### src/rtl/tetris_pkg.sv
// rtl/tetris_pkg.sv - shared playfield constants and line-clear state encoding
// Contents: ROWS/COLS grid geometry, XW/YW cell address widths, lcc_state_t.
package tetris_pkg;

  localparam int ROWS = 20;  // row 0 is the top, ROWS-1 the bottom
  localparam int COLS = 10;
  localparam int XW   = 4;
  localparam int YW   = 5;

  typedef enum logic [2:0] {
    IDLE,
    CHECK,
    SHIFT_RD,
    SHIFT_WR,
    CLEAR_TOP,
    DONE
  } lcc_state_t;

endpackage

### src/rtl/line_clear_ctrl_if.sv
// rtl/line_clear_ctrl_if.sv - single-cell grid port driven by the line-clear sequencer
// Signals: x/y cell address, rd_en/wr_en strobes, wr_data cell value written,
//   rd_data cell value returned combinationally for the current x/y.
// Modports: master (sequencer side), slave (grid memory side).
interface line_clear_ctrl_if;
  import tetris_pkg::*;

  logic [XW-1:0] x;
  logic [YW-1:0] y;
  logic          rd_en;
  logic          wr_en;
  logic          wr_data;
  logic          rd_data;

  modport master (
    output x, y, rd_en, wr_en, wr_data,
    input  rd_data
  );

  modport slave (
    input  x, y, rd_en, wr_en, wr_data,
    output rd_data
  );

endinterface

### src/rtl/line_clear_ctrl.sv
// rtl/line_clear_ctrl.sv - bottom-up full-row detect and collapse sequencer
// Ports: clk; rst_n (asynchronous, active-low); start (one-cycle request, taken in IDLE only);
//   busy (run in progress, including the done cycle); done (one-cycle completion pulse);
//   lines_cleared (rows removed by the last run, held until the next accepted start);
//   grid (master side of the single cell port).
module line_clear_ctrl
  import tetris_pkg::*;
#(
  parameter int CW = 5
) (
  input  logic              clk,
  input  logic              rst_n,
  input  logic              start,
  output logic              busy,
  output logic              done,
  output logic [CW-1:0]     lines_cleared,
  line_clear_ctrl_if.master grid
);

  localparam logic [XW-1:0] COL_LAST = XW'(COLS - 1);
  localparam logic [YW-1:0] ROW_LAST = YW'(ROWS - 1);
  localparam logic [CW-1:0] LC_MAX   = CW'(ROWS);

  lcc_state_t    state, state_n;
  logic [YW-1:0] row, row_n;   // row being scanned
  logic [YW-1:0] r, r_n;       // destination row of the current copy pass
  logic [XW-1:0] col, col_n;
  logic          hold, hold_n; // cell read in SHIFT_RD, written in SHIFT_WR
  logic [CW-1:0] lc_n;

  logic [XW-1:0] x_c;
  logic [YW-1:0] y_c;
  logic          rd_en_c, wr_en_c, wr_data_c;

  always_ff @(posedge clk or negedge rst_n) begin
    if (!rst_n) begin
      state         <= IDLE;
      row           <= '0;
      r             <= '0;
      col           <= '0;
      hold          <= 1'b0;
      lines_cleared <= '0;
    end else begin
      state         <= state_n;
      row           <= row_n;
      r             <= r_n;
      col           <= col_n;
      hold          <= hold_n;
      lines_cleared <= lc_n;
    end
  end

  always_comb begin
    state_n   = state;
    row_n     = row;
    r_n       = r;
    col_n     = col;
    hold_n    = hold;
    lc_n      = lines_cleared;
    x_c       = '0;
    y_c       = '0;
    rd_en_c   = 1'b0;
    wr_en_c   = 1'b0;
    wr_data_c = 1'b0;

    unique case (state)
      IDLE: begin
        if (start) begin
          row_n   = ROW_LAST;
          col_n   = '0;
          lc_n    = '0;
          state_n = CHECK;
        end
      end

      CHECK: begin
        x_c     = col;
        y_c     = row;
        rd_en_c = 1'b1;
        if (!grid.rd_data) begin
          // First empty cell ends this row; move up or finish at the top.
          col_n = '0;
          if (row == '0) state_n = DONE;
          else           row_n   = row - 1'b1;
        end else if (col != COL_LAST) begin
          col_n = col + 1'b1;
        end else begin
          r_n     = row;
          col_n   = '0;
          state_n = (row == '0) ? CLEAR_TOP : SHIFT_RD;
        end
      end

      SHIFT_RD: begin
        x_c     = col;
        y_c     = r - 1'b1;
        rd_en_c = 1'b1;
        hold_n  = grid.rd_data;
        state_n = SHIFT_WR;
      end

      SHIFT_WR: begin
        x_c       = col;
        y_c       = r;
        wr_en_c   = 1'b1;
        wr_data_c = hold;
        if (col != COL_LAST) begin
          col_n   = col + 1'b1;
          state_n = SHIFT_RD;
        end else begin
          col_n   = '0;
          r_n     = r - 1'b1;
          // Row 1 was just copied into; only the top row is left to blank.
          state_n = (r == YW'(1)) ? CLEAR_TOP : SHIFT_RD;
        end
      end

      CLEAR_TOP: begin
        x_c     = col;
        y_c     = '0;
        wr_en_c = 1'b1;
        if (col != COL_LAST) begin
          col_n = col + 1'b1;
        end else begin
          col_n   = '0;
          if (lines_cleared != LC_MAX) lc_n = lines_cleared + 1'b1;
          // row is left unchanged so the row that dropped into it is scanned again.
          state_n = CHECK;
        end
      end

      DONE: begin
        state_n = IDLE;
      end

      default: begin
        state_n = IDLE;
      end
    endcase
  end

  assign busy         = (state != IDLE);
  assign done         = (state == DONE);
  assign grid.x       = x_c;
  assign grid.y       = y_c;
  assign grid.rd_en   = rd_en_c;
  assign grid.wr_en   = wr_en_c;
  assign grid.wr_data = wr_data_c;

endmodule

### src/flat_wrapper.sv
// flat-port wrapper written by rule: the top's interface ports become plain ports
module line_clear_ctrl_flat import tetris_pkg::*;
#(
  parameter int CW = 5
)
  (clk, rst_n, start, busy, done, lines_cleared, grid_x, grid_y, grid_rd_en, grid_wr_en, grid_wr_data, grid_rd_data);
  line_clear_ctrl_if grid_i ();
  input  logic clk;
  input  logic rst_n;
  input  logic start;
  output logic busy;
  output logic done;
  output logic [CW-1:0] lines_cleared;
  output wire logic [$bits(grid_i.x)-1:0] grid_x;
  output wire logic [$bits(grid_i.y)-1:0] grid_y;
  output wire logic [$bits(grid_i.rd_en)-1:0] grid_rd_en;
  output wire logic [$bits(grid_i.wr_en)-1:0] grid_wr_en;
  output wire logic [$bits(grid_i.wr_data)-1:0] grid_wr_data;
  input wire logic [$bits(grid_i.rd_data)-1:0] grid_rd_data;
  assign grid_x = grid_i.x;
  assign grid_y = grid_i.y;
  assign grid_rd_en = grid_i.rd_en;
  assign grid_wr_en = grid_i.wr_en;
  assign grid_wr_data = grid_i.wr_data;
  assign grid_i.rd_data = grid_rd_data;
  line_clear_ctrl #(.CW(CW)) u_core (.clk(clk), .rst_n(rst_n), .start(start), .busy(busy), .done(done), .lines_cleared(lines_cleared), .grid(grid_i));
endmodule
### config.mk
export PLATFORM = ihp-sg13g2
export DESIGN_NAME = line_clear_ctrl_flat
export DESIGN_NICKNAME = d
export VERILOG_FILES = /design/src/rtl/tetris_pkg.sv /design/src/rtl/line_clear_ctrl_if.sv /design/src/rtl/line_clear_ctrl.sv /design/src/flat_wrapper.sv
export SDC_FILE = /design/constraint.sdc
export NUM_CORES = 1
export LEC_CHECK = 0
export ABC_AREA = 1
export BUFFER_PORTS_ARGS = -buffer_cell sg13g2_buf_2
export CAP_MARGIN = 20
export CORE_MARGIN = 20
export CORE_UTILIZATION = 50
export DETAILED_ROUTE_END_ITERATION = 10
export PLACE_DENSITY_LB_ADDON = 0.2
export SLEW_MARGIN = 25
export SYNTH_ARGS = -nofsm -noshare
export SYNTH_HDL_FRONTEND = slang
export SYNTH_SLANG_ARGS = --single-unit
### constraint.sdc
create_clock -name clk -period 2.01 [get_ports clk]
set_input_delay 0.1005 -clock clk [delete_from_list [all_inputs] [get_ports clk]]
set_output_delay 0.1005 -clock clk [all_outputs]
set_load 0.01 [all_outputs]
==> results of run 1 <==
==> registers in the layout, indices dropped and copies added (netlist names) <==
signal / cells
u_core.r: 5
u_core.col: 4
u_core.hold: 1
u_core.row: 5
u_core.state: 3
u_core.lines_cleared: 5
==> worst paths after layout <==
| path | depth (start not counted) | slack [ps] | endpoint | start |
|---|---|---|---|---|
| setup / recovery | 7 | 520 | grid_x[3] | u_core.state[0]$_DFFE_PN0P_ |
| hold / removal | 1 | 120 | u_core.col[0]$_DFFE_PN0P_ | rst_n |
| setup reg to reg | 7 | 780 | u_core.r[0]$_DFFE_PN0P_ | u_core.state[0]$_DFFE_PN0P_ |
| hold reg to reg | 2 | 300 | u_core.hold$_DFFE_PN0P_ | u_core.hold$_DFFE_PN0P_ |
| max in group asynchronous | 3 | 1440 | u_core.state[1]$_DFFE_PN0P_ | rst_n |
| min in group clk | 3 | 130 | u_core.hold$_DFFE_PN0P_ | grid_rd_data |
==> per-stage QoR <==
stage                     worst slack (ps)  std cells  hold WS (ps)
after floorplan                       1077        218         197.5
after global placement               698.3        242         296.4
after detailed placement             705.3        242         291.8
after CTS                            505.4        248         119.3
after global routing                 317.4        248         108.0
final                                523.7        248         121.5
==> final cells by class <==
type,instances,area [um^2]
Fill cell,281,1974
Multi-Input combinational cell,166,1433
Sequential cell,23,1127
Timing Repair Buffer,26,228.6
Inverter,27,156.0
Clock buffer,5,72.58
Clock inverter,1,5.443
==> per-layer routing <==
metal / wire length, um / part of all wire [%] / track usage [%] / up-vias
Metal1: - / - / - / 772
Metal2: 2387 / 48 / 13.00 / 604
Metal3: 2373 / 48 / 10.11 / 39
Metal4: 207 / 4.2 / 0.1884 / 3
Metal5: 4 / 0.080 / 0 / -
==> cell families after synthesis <==
logic type / Yosys count / share of synthesized area (%)
and+or+nand+nor: 125 / 37.25
AOI/OAI and AO/OA: 34 / 11.48
buffers and inverters: 29 / 6.308
DFF: 23 / 41.24
xor gates and xnor gates: 7 / 3.719
==> Yosys cell counts, drive strengths merged <==
cell type   n  area share (%)
nand2      55              15
nor2       33             9.3
inv        27             5.7
dfrbpq     23              41
o21ai      16             5.3
a21oi      15             5.0
nor3       10             3.6
nand3       9             3.0
nor2b       9             3.1
xnor2       6             3.2
nand2b      4             1.3
a22oi       3             1.2
buf         2            0.60
nand4       2            0.80
and2        1            0.33
nand3b      1            0.46
or2         1            0.33
xor2        1            0.53
==> worst register-to-register path: cells and delay by family, from the launching register on <==
| family | cells | stage delay, ps |
|---|---|---|
| AO/OA/AOI/OAI | 2 | 100 |
| flip-flops | 1 | 250 |
| buffers and inverters | 1 | 250 |
| AND/OR/NAND/NOR | 4 | 530 |
==> power by group <==
group          total [W]  internal (W)  switching, W
combinational   0.000788      0.000306      0.000482
clock           0.000191     0.0000932     0.0000975
sequential      0.000907      0.000813     0.0000941
==> impl_results.md, run 1 <==
- Run status: finished, final reports clean
- Worst Setup End Kind: output pin
- Synth Register Bits: 23
- Worst EP arrival: 1390 ps
- Per-cell routed wire length: roughly 20 um
- Final Hold Violating Endpoints: 0
- Drt via density: 5.718
- Share of cells above drive strength 1: 15.73%
- Slowest-stage cell, CP: nor2_1
- GR Util All Layers: 5.739%
- Number of H-tree levels: 2
- Synth Instances: between 200 and 250
- Critical path type: reg2out
- Clk buf depth: 2
- N_diodes: 0
- Count of max-cap constraint violations: 0
- Final setup viols: 0
- Post-CTS sizing: 0
- Port bufs: 22
- Tmin final: 1486 ps
- Synth-to-layout area growth: 10.62%
- Total chip power: 0.001886 W
- Placed inst area: 2945 um^2
- Clock Latency Late Sink: between 150 and 200 ps
- Post-CTS setup repair buffer count: 0
- Crit-path cells: nand2_2, nor2_1, inv_1, nand2_1, nor2_1, nor2b_1, buf_2
- Cell Rows: 18
- Post-route DRC: 0
- Peak VDD IR: between 6000 and 7000 uV
- Die area: 12980 um^2
- # hold bufs at CTS: 0
- Synth cell types: 25
- CP delay by family, top: simple AND/OR/NAND/NOR gates
- Core area: 4997 um^2
- Initial Util: 54.68%
- Slowest stage delay, CP: around 260 ps
- ANT nets after route: 0
- Pwr dens: around 620 nW/um^2
- TritonCTS Buffers: 5
- Setup Skew: between 4 and 5 ps
- CTS tree: done
- Well-tap cell count: 0
- Drt first-iter violations: 108
- Wirelength, routed: between 4000 and 5000 um
- Clock transition at path regs: 40 ps
- CP bufs+invs: 2
- Die Wd: 113.9 um
- Slew margin rel.: 87.74%
- Period utilization: 73.95%
- Final Wtd Congestion: 0.5088
- Highest clock rate: about 0.67 GHz
- Post-route cell area: 3023 um^2
- Slew Viols, Final: 0
- Clk Tree Root Cell: buf_4
- CP Launch Type: flop
- Critical path peak fanout: 7
- Crit-path most repeated cell: nor2_1
- Hpwl dp: about 3900 um
- Via Count: 1418
- Yosys Warn Count: 1
- Syn Area/Cell: 12.53 um^2
- RSZ-0062 raised after global routing: false
- Static Leak: 135.7 nW
- Post-synthesis sequential area ratio: 41.24%
- Final core utilization: 60.49%
- # nets final: 253
- Hold Path Class: in2async
- Total negative setup slack: 0 ps
- # IOs: 23
- Max-fanout violation count: 0
- Syn_nets: 222
- Commonest non-fill, non-tap cell in the layout: nand2_1
- Required time of the critical path: 1910 ps
- Syn Std Cell Area: 2732 um^2
- Initial antenna violation count: 0
- Drt pass-1 iters: 4
- Vias in the first global route: 1395
- First-pass GRT wire length: 8128 um
- Worst-Margin Slew: 307.3 ps
- Most frequent cells in the layout: 52 x nand2_1, 29 x nor2_1, 25 x inv_1, 23 x dfrbpq_1, 22 x buf_2
- # clock sinks: 23
- Largest net degree at the start of global routing: 9
- Chip height: 113.9 um
- Overflow after GRT: 0
Power figures use the tool's default switching activity.
==> run 2, diff against run 1 <==
==> constraint.sdc (replaced) <==
create_clock -name clk -period 1.6 [get_ports clk]
set_input_delay 0.08 -clock clk [delete_from_list [all_inputs] [get_ports clk]]
set_output_delay 0.08 -clock clk [all_outputs]
set_load 0.01 [all_outputs]
==> run 2 against run 1 <==
Worst hold slack worse by 34 ps. Wire length up 3.5%. Core utilization about the same. Clock skew down 0.55 ps. Sequential share of layout area about the same. Critical endpoint is now grid_x[1].
==> impl_results.md, run 2 (same netlist as run 1, synthesis figures left out) <==
- Initial antenna violation count: 0 (unchanged)
- Worst EP arrival: 1340 ps (-50 ps)
- Clock Latency Late Sink: 190 ps (about the same)
- Vias in the first global route: 1511 (+8.3%)
- Drt first-iter violations: 81 (-25%)
- Max Used Layer: Metal4
- Per-cell routed wire length: 20.75 um (+3.5%)
- Final setup viols: 0 (unchanged)
- First-pass GRT wire length: 8820 um (+8.5%)
- Run status: finished, final reports clean
- Wirelength, routed: 5147 um (+3.5%)
- Worst Setup End Kind: output pin
- CP Launch Type: flop
- CTS tree: done
- Worst Setup SP: u_core.state[2]$_DFFE_PN0P_
- Required time of the critical path: 1520 ps (-390 ps)
- Routed wl Metal4: 86 um (-58%)
- ANT nets after route: 0 (unchanged)
- Die area: 12980 um^2 (unchanged)
- Crit-path most repeated cell: nor2_1
- Die Wd: 113.9 um (unchanged)
- Critical path peak fanout: 7 (unchanged)
- Highest clock rate: 0.7030 GHz
- TritonCTS Buffers: 5 (unchanged)
- Peak VDD IR: 5490 uV (-9.1%)
- Clk Tree Root Cell: buf_4
- Core area: 4997 um^2 (unchanged)
- # clock sinks: 23 (unchanged)
- Setup Skew: 3.647 ps (-0.5482 ps)
- Hold Path Class: in2async
- Number of H-tree levels: 2 (unchanged)
- Worst-Margin Slew: 323.0 ps (+15.68 ps)
- Max-fanout violation count: 0 (unchanged)
- DRT Metal2 WL: 2554 um (+7.0%)
- Post-route DRC: 0 (unchanged)
- Cell Rows: 18 (unchanged)
- Worst r2r path cells: 8 (+1)
- Slew Viols, Final: 0 (unchanged)
- RR Startpoint: u_core.state[2]$_DFFE_PN0P_
- Chip height: 113.9 um (unchanged)
- Hpwl dp: 4040 um (+4.8%)
- Slew margin rel.: 87.12% (-0.63 points)
- Post-route cell area: 3025 um^2 (about the same)
- Share of cells above drive strength 1: 16.13% (+0.40 points)
- Period utilization: 88.90%
- RSZ-0062 raised after global routing: false
- Pwr dens: 791.5 nW/um^2 (+27%)
- Commonest non-fill, non-tap cell in the layout: nand2_1
- Slowest stage delay, CP: 270 ps (about the same)
- Most frequent cells in the layout: 52 x nand2_1, 29 x nor2_1, 24 x inv_1, 23 x dfrbpq_1, 22 x buf_2
- Clock transition at path regs: 40 ps (about the same)
- GR Util All Layers: 6.121% (+0.38 points)
- Via Count: 1412 (-0.42%)
- Final Wtd Congestion: 0.5099 (+0.22%)
- # nets final: 253 (unchanged)
- # IOs: 23 (unchanged)
- FF-to-FF setup slack: 390 ps (-390 ps)
- Reg-to-Reg End: u_core.r[0]$_DFFE_PN0P_
- Tmin final: 1422 ps
- Placed inst area: 2945 um^2 (unchanged)
- Drt pass-1 iters: 4 (unchanged)
- Total negative setup slack: 0 ps (unchanged)
- Clk buf depth: 2 (unchanged)
- Well-tap cell count: 0 (unchanged)
- Port bufs: 22 (unchanged)
- Initial Util: 54.68% (unchanged)
- Drt via density: 5.694 (-0.42%)
- Crit path capture: grid_x[1]
- Routed wl Metal3: 2506 um (+5.6%)
- Static Leak: 132.2 nW (-2.6%)
- Count of max-cap constraint violations: 0 (unchanged)
- Largest net degree at the start of global routing: 9 (unchanged)
- # hold bufs at CTS: 0 (unchanged)
- Overflow after GRT: 0 (unchanged)
- Synth-to-layout area growth: 10.69% (about the same)
- Crit-path cells: inv_4, nand2_2, nor2_1, inv_2, nand2_1, nor2_1, nor2_1, buf_2
- CP delay by family, top: simple AND/OR/NAND/NOR gates
- Critical Path Stages: 8 (+1)
- CP bufs+invs: 3 (+1)
- N_diodes: 0 (unchanged)
- Slowest-stage cell, CP: nor2_1
- Leading registers by flop count: u_core.lines_cleared (5), u_core.r (5), u_core.row (5)
- Final Hold Violating Endpoints: 0 (unchanged)
- Critical path type: reg2out
==> run 2: how the worst min path moves through the flow <==
stage                     slack, ps   from                        end  cells past startpoint
final                            90  rst_n  u_core.col[0]$_DFFE_PN0P_                      1
after global routing             80  rst_n  u_core.col[1]$_DFFE_PN0P_                      1
after CTS                        80  rst_n  u_core.col[0]$_DFFE_PN0P_                      1
after detailed placement        290  rst_n  u_core.col[0]$_DFFE_PN0P_                      1
after global placement          290  rst_n  u_core.col[0]$_DFFE_PN0P_                      1
after floorplan                 180  rst_n  u_core.col[0]$_DFFE_PN0P_                      0
==> run 2: worst register-to-register path: stages (launching register included) <==
cell and delay, ps:
dfrbpq_1 250, inv_4 50, nand2_2 50, nor2_2 80, nand2_1 90, nand3_1 280
inv_1 150, nand2_1 90, o21ai_1 40
==> run 2: area by class of cell <==
cell class,count,area (um^2)
Clock buffer,5,72.58
Fill cell,300,1972
Sequential cell,23,1127
Multi-Input combinational cell,166,1433
Timing Repair Buffer,26,228.6
Inverter,27,157.9
Clock inverter,1,5.443
==> run 2: report_power, final <==
group	internal, W	switching, W	total, W
Sequential	0.00102	0.000122	0.00114
Clock	0.000117	0.000121	0.000239
Combinational	0.000385	0.000627	0.00101
==> run 2: metrics by stage <==
step                util, %  setup WS [ps]  hold slack, ps  std cells  power, W
finish                60.53          177.5           87.20        248  0.002394
global route          60.53          33.80           82.68        248  0.002577
CTS                   60.49          105.8           80.23        248  0.002399
detailed placement    58.93          333.5           287.4        242  0.002155
global placement      58.93          324.3           287.7        242  0.002151
floorplan                 -          667.1           177.0        218  0.001828
==> run 2: per-layer routing <==
layer | up-vias | global-route usage, %
Metal5 | - | 0
Metal4 | 0 | 0
Metal3 | 10 | 10.36
Metal2 | 632 | 14.62
Metal1 | 770 | -
==> run 2: repair_timing <==
action,in CTS,in global routing
setup endpoints to repair,0,5
resized for setup,0,1
setup buffers,0,0
==> run 3, diff against run 2 <==
--- a/config.mk
+++ b/config.mk
@@ -5,7 +5,6 @@
 export SDC_FILE = /design/constraint.sdc
 export NUM_CORES = 1
 export LEC_CHECK = 0
-export ABC_AREA = 1
 export BUFFER_PORTS_ARGS = -buffer_cell sg13g2_buf_2
 export CAP_MARGIN = 20
 export CORE_MARGIN = 20
==> run 3 against run 2 <==
Synthesized area up 9.6%. Worst hold slack worse by 21 ps. Sequential cell count unchanged. Global-route usage rose by 0.057 points. Count of clock-buffer cells in the layout stayed put. Core utilization decreased by 0.73 points. Sequential share of layout area is 3.1 points lower. Wire length rose by 14%. Total power grew 4.9%. Design area grew 9.1%. First-iteration DRC count is 2.5% lower. Critical path type unchanged. Critical endpoint is now grid_wr_data. Highest routed layer unchanged.
==> impl_results.md, run 3 <==
- Run status: finished, final reports clean
- Total negative setup slack: 0 ps (unchanged)
- Peak VDD IR: 6458 uV (+18%)
- Static Leak: 146.3 nW (+11%)
- Yosys Warn Count: 1 (unchanged)
- Leading registers by flop count: u_core.lines_cleared (5), u_core.r (5), u_core.row (5)
- Worst EP arrival: 1350 ps (about the same)
- Well-tap cell count: 0 (unchanged)
- Clk buf depth: 2 (unchanged)
- Drt first-iter violations: 79 (-2.5%)
- Sw Ratio: 37.19% (+0.84 points)
- Cell Rows: 19 (+1)
- TritonCTS Buffers: 5 (unchanged)
- Synth Flop Type: dfrbpq_1
- Chip height: 117.4 um (+3.1%)
- # hold bufs at CTS: 0 (unchanged)
- Clock transition at path regs: 50 ps (about the same)
- Clk Tree Root Cell: buf_4
- Post-synth top area share: 37.62% (-3.6 points)
- Required time of the critical path: 1520 ps (about the same)
- Die area: 13780 um^2 (+6.2%)
- # clock sinks: 23 (unchanged)
- # IOs: 23 (unchanged)
- Layout Cells excl Fill: 256 (+3.2%)
- Critical path peak fanout: 7 (unchanged)
- Count of max-cap constraint violations: 0 (unchanged)
- Ranking of synthesized cells by area: dfrbpq_1 38%, o21ai_1 10%, nand2_1 6.3%
- Clock power frac: 9.9% (about the same)
- Hpwl dp: 4627 um (+15%)
- Tmin final: 1432 ps (+9.103 ps)
- Post-CTS setup repair buffer count: 0 (unchanged)
- Initial antenna violation count: 0 (unchanged)
- Fillers: 332 (+11%)
- Syn_nets: 223 (+0.45%)
- Highest clock rate: 0.6985 GHz (-0.64%)
- Period utilization: 89.47% (+0.57 points)
- Initial Util: 54.31% (-0.37 points)
- Slew margin rel.: 88.36% (+1.2 points)
- ANT nets after route: 0 (unchanged)
- Post-synth top cells: 33 x o21ai_1, 26 x nand2_1, 24 x nor2_1, 23 x dfrbpq_1, 11 x nor3_1
- Synth Instances: 219 (+0.46%)
- RSZ-0062 raised after global routing: false
- Final Wtd Congestion: 0.4939 (-3.1%)
- Worst-Margin Slew: 292.0 ps (-31.01 ps)
- Worst Setup End Kind: output pin
- # nets final: 261 (+3.2%)
- Commonest non-fill, non-tap cell in the layout: o21ai_1
- Syn Std Cell Area: 2996 um^2 (+9.6%)
- Synth-to-layout area growth: 10.12%
- Setup Skew: 3.682 ps (+0.03498 ps)
- Drt via density: 6.254 (+9.8%)
- Vias in the first global route: 1606 (+6.3%)
- Syn Area/Cell: 13.68 um^2 (+9.1%)
- Max-fanout violation count: 0 (unchanged)
- Top-count cell post-synth: o21ai_1
- Post-CTS sizing: 0 (unchanged)
- Overflow after GRT: 0 (unchanged)
- Wirelength, routed: 5865 um (+14%)
- Drt pass-1 iters: 4 (unchanged)
- Hold Path Class: in2async
- Placed inst area: 3221 um^2 (+9.4%)
- Area leader, netlist: dfrbpq_1
- Port bufs: 22 (unchanged)
- Final Hold Violating Endpoints: 0 (unchanged)
- Die Wd: 117.4 um (+3.1%)
- Largest net degree at the start of global routing: 9 (unchanged)
- Most frequent cells in the layout: 33 x o21ai_1, 26 x nand2_1, 24 x nor2_1, 23 x dfrbpq_1, 22 x buf_2
- Post-route cell area: 3299 um^2 (+9.1%)
- N_diodes: 0 (unchanged)
- Combinational power share: 46.5% (+4.2 points)
- Final setup viols: 0 (unchanged)
- CTS tree: done
- Total chip power: 0.002512 W (+4.9%)
- First-pass GRT wire length: 9856 um (+12%)
- Pwr dens: 761.6 nW/um^2 (-3.8%)
- Critical path type: reg2out
- Number of H-tree levels: 2 (unchanged)
- DP Cell Count: 250 (+3.3%)
- Slew Viols, Final: 0 (unchanged)
- Per-cell routed wire length: 22.91 um (+10%)
- Clock Latency Late Sink: 200 ps (about the same)
- Core area: 5516 um^2 (+10%)
- GR Util All Layers: 6.178% (+0.057 points)
- CP Launch Type: flop
- P_sw: 0.0009343 W (+7.4%)
- Final core utilization: 59.80% (-0.73 points)
- Via Count: 1601 (+13%)
- Sequential Power Share: 43.6% (-4.2 points)
- Post-route DRC: 0 (unchanged)
- Post-synthesis sequential area ratio: 37.62% (-3.6 points)
- Cell-internal power: 0.001578 W (+3.6%)
- Synth Register Bits: 23 (unchanged)
- Share of cells above drive strength 1: 12.11% (-4.0 points)
- Synth cell types: 31 (+24%)
==> run 3: through the flow <==
| stage | setup slack, ps | hold slack [ps] |
|---|---|---|
| detailed placement | 346.0 | 270.9 |
| global placement | 376.1 | 266.4 |
| finish | 168.4 | 66.15 |
| floorplan | 589.7 | 177.0 |
| global route | 40.37 | 54.02 |
| CTS | 185.9 | 65.91 |
==> run 3: per-layer routing <==
metal   share of wire [%]  routed length [um]  GRT usage, %  up-vias
Metal4                2.6                 155             0        0
Metal1                  -                   -             -      855
Metal2                 50                2910         14.66      721
Metal3                 48                2799         10.54       25
Metal5                  0                   0             0        -
==> run 3: logic make-up (layout without fill, tap and decap cells) <==
family                    after synthesis  after routing  synth area share, %
and+or+nand+nor                       107            107                31.26
AOI/OAI and AO/OA                      59             59                19.31
DFF                                    23             23                37.62
buffers and inverters                  18             55                5.149
muxes                                   7              7                4.240
xor gates and xnor gates                5              5                2.423
==> run 3: power groups by stage <==
stage	Combinational [W]	Clock [W]	Sequential (W)
detailed placement	0.00118	0	0.00110
finish	0.00117	0.000249	0.00109
floorplan	0.000877	0	0.00106
CTS	0.00118	0.000252	0.00109
global placement	0.00117	0	0.00110
global route	0.00131	0.000281	0.00111
==> run 3: final timing paths <==
check	from	to	slack [ps]	cells past startpoint
max	u_core.state[1]$_DFFE_PN0P_	grid_wr_data	170	6
min	rst_n	u_core.row[1]$_DFFE_PN0P_	70	1
max reg2reg	u_core.state[0]$_DFFE_PN0P_	u_core.r[3]$_DFFE_PN0P_	330	6
min reg2reg	u_core.hold$_DFFE_PN0P_	u_core.hold$_DFFE_PN0P_	340	1
max in group asynchronous	rst_n	u_core.lines_cleared[0]$_DFFE_PN0P_	1230	2
min in group clk	grid_rd_data	u_core.hold$_DFFE_PN0P_	120	2
==> run 3: cell type report <==
class                      count  area [um^2]  share of cell area, %
multi-input combinational    178         1715                  51.98
sequential                    23         1127                  34.16
timing repair buffer          40        330.2                  10.01
clock buffer                   5        72.58                  2.200
inverter                       9        48.99                  1.485
clock inverter                 1        5.443                 0.1650
==> run 3: worst max-delay path, cell delays in order, from the launching register on <==
cell      delay, ps
dfrbpq_1        220
buf_1           160
inv_1           130
nor2_1          260
buf_1           190
and2_1          120
buf_2            80
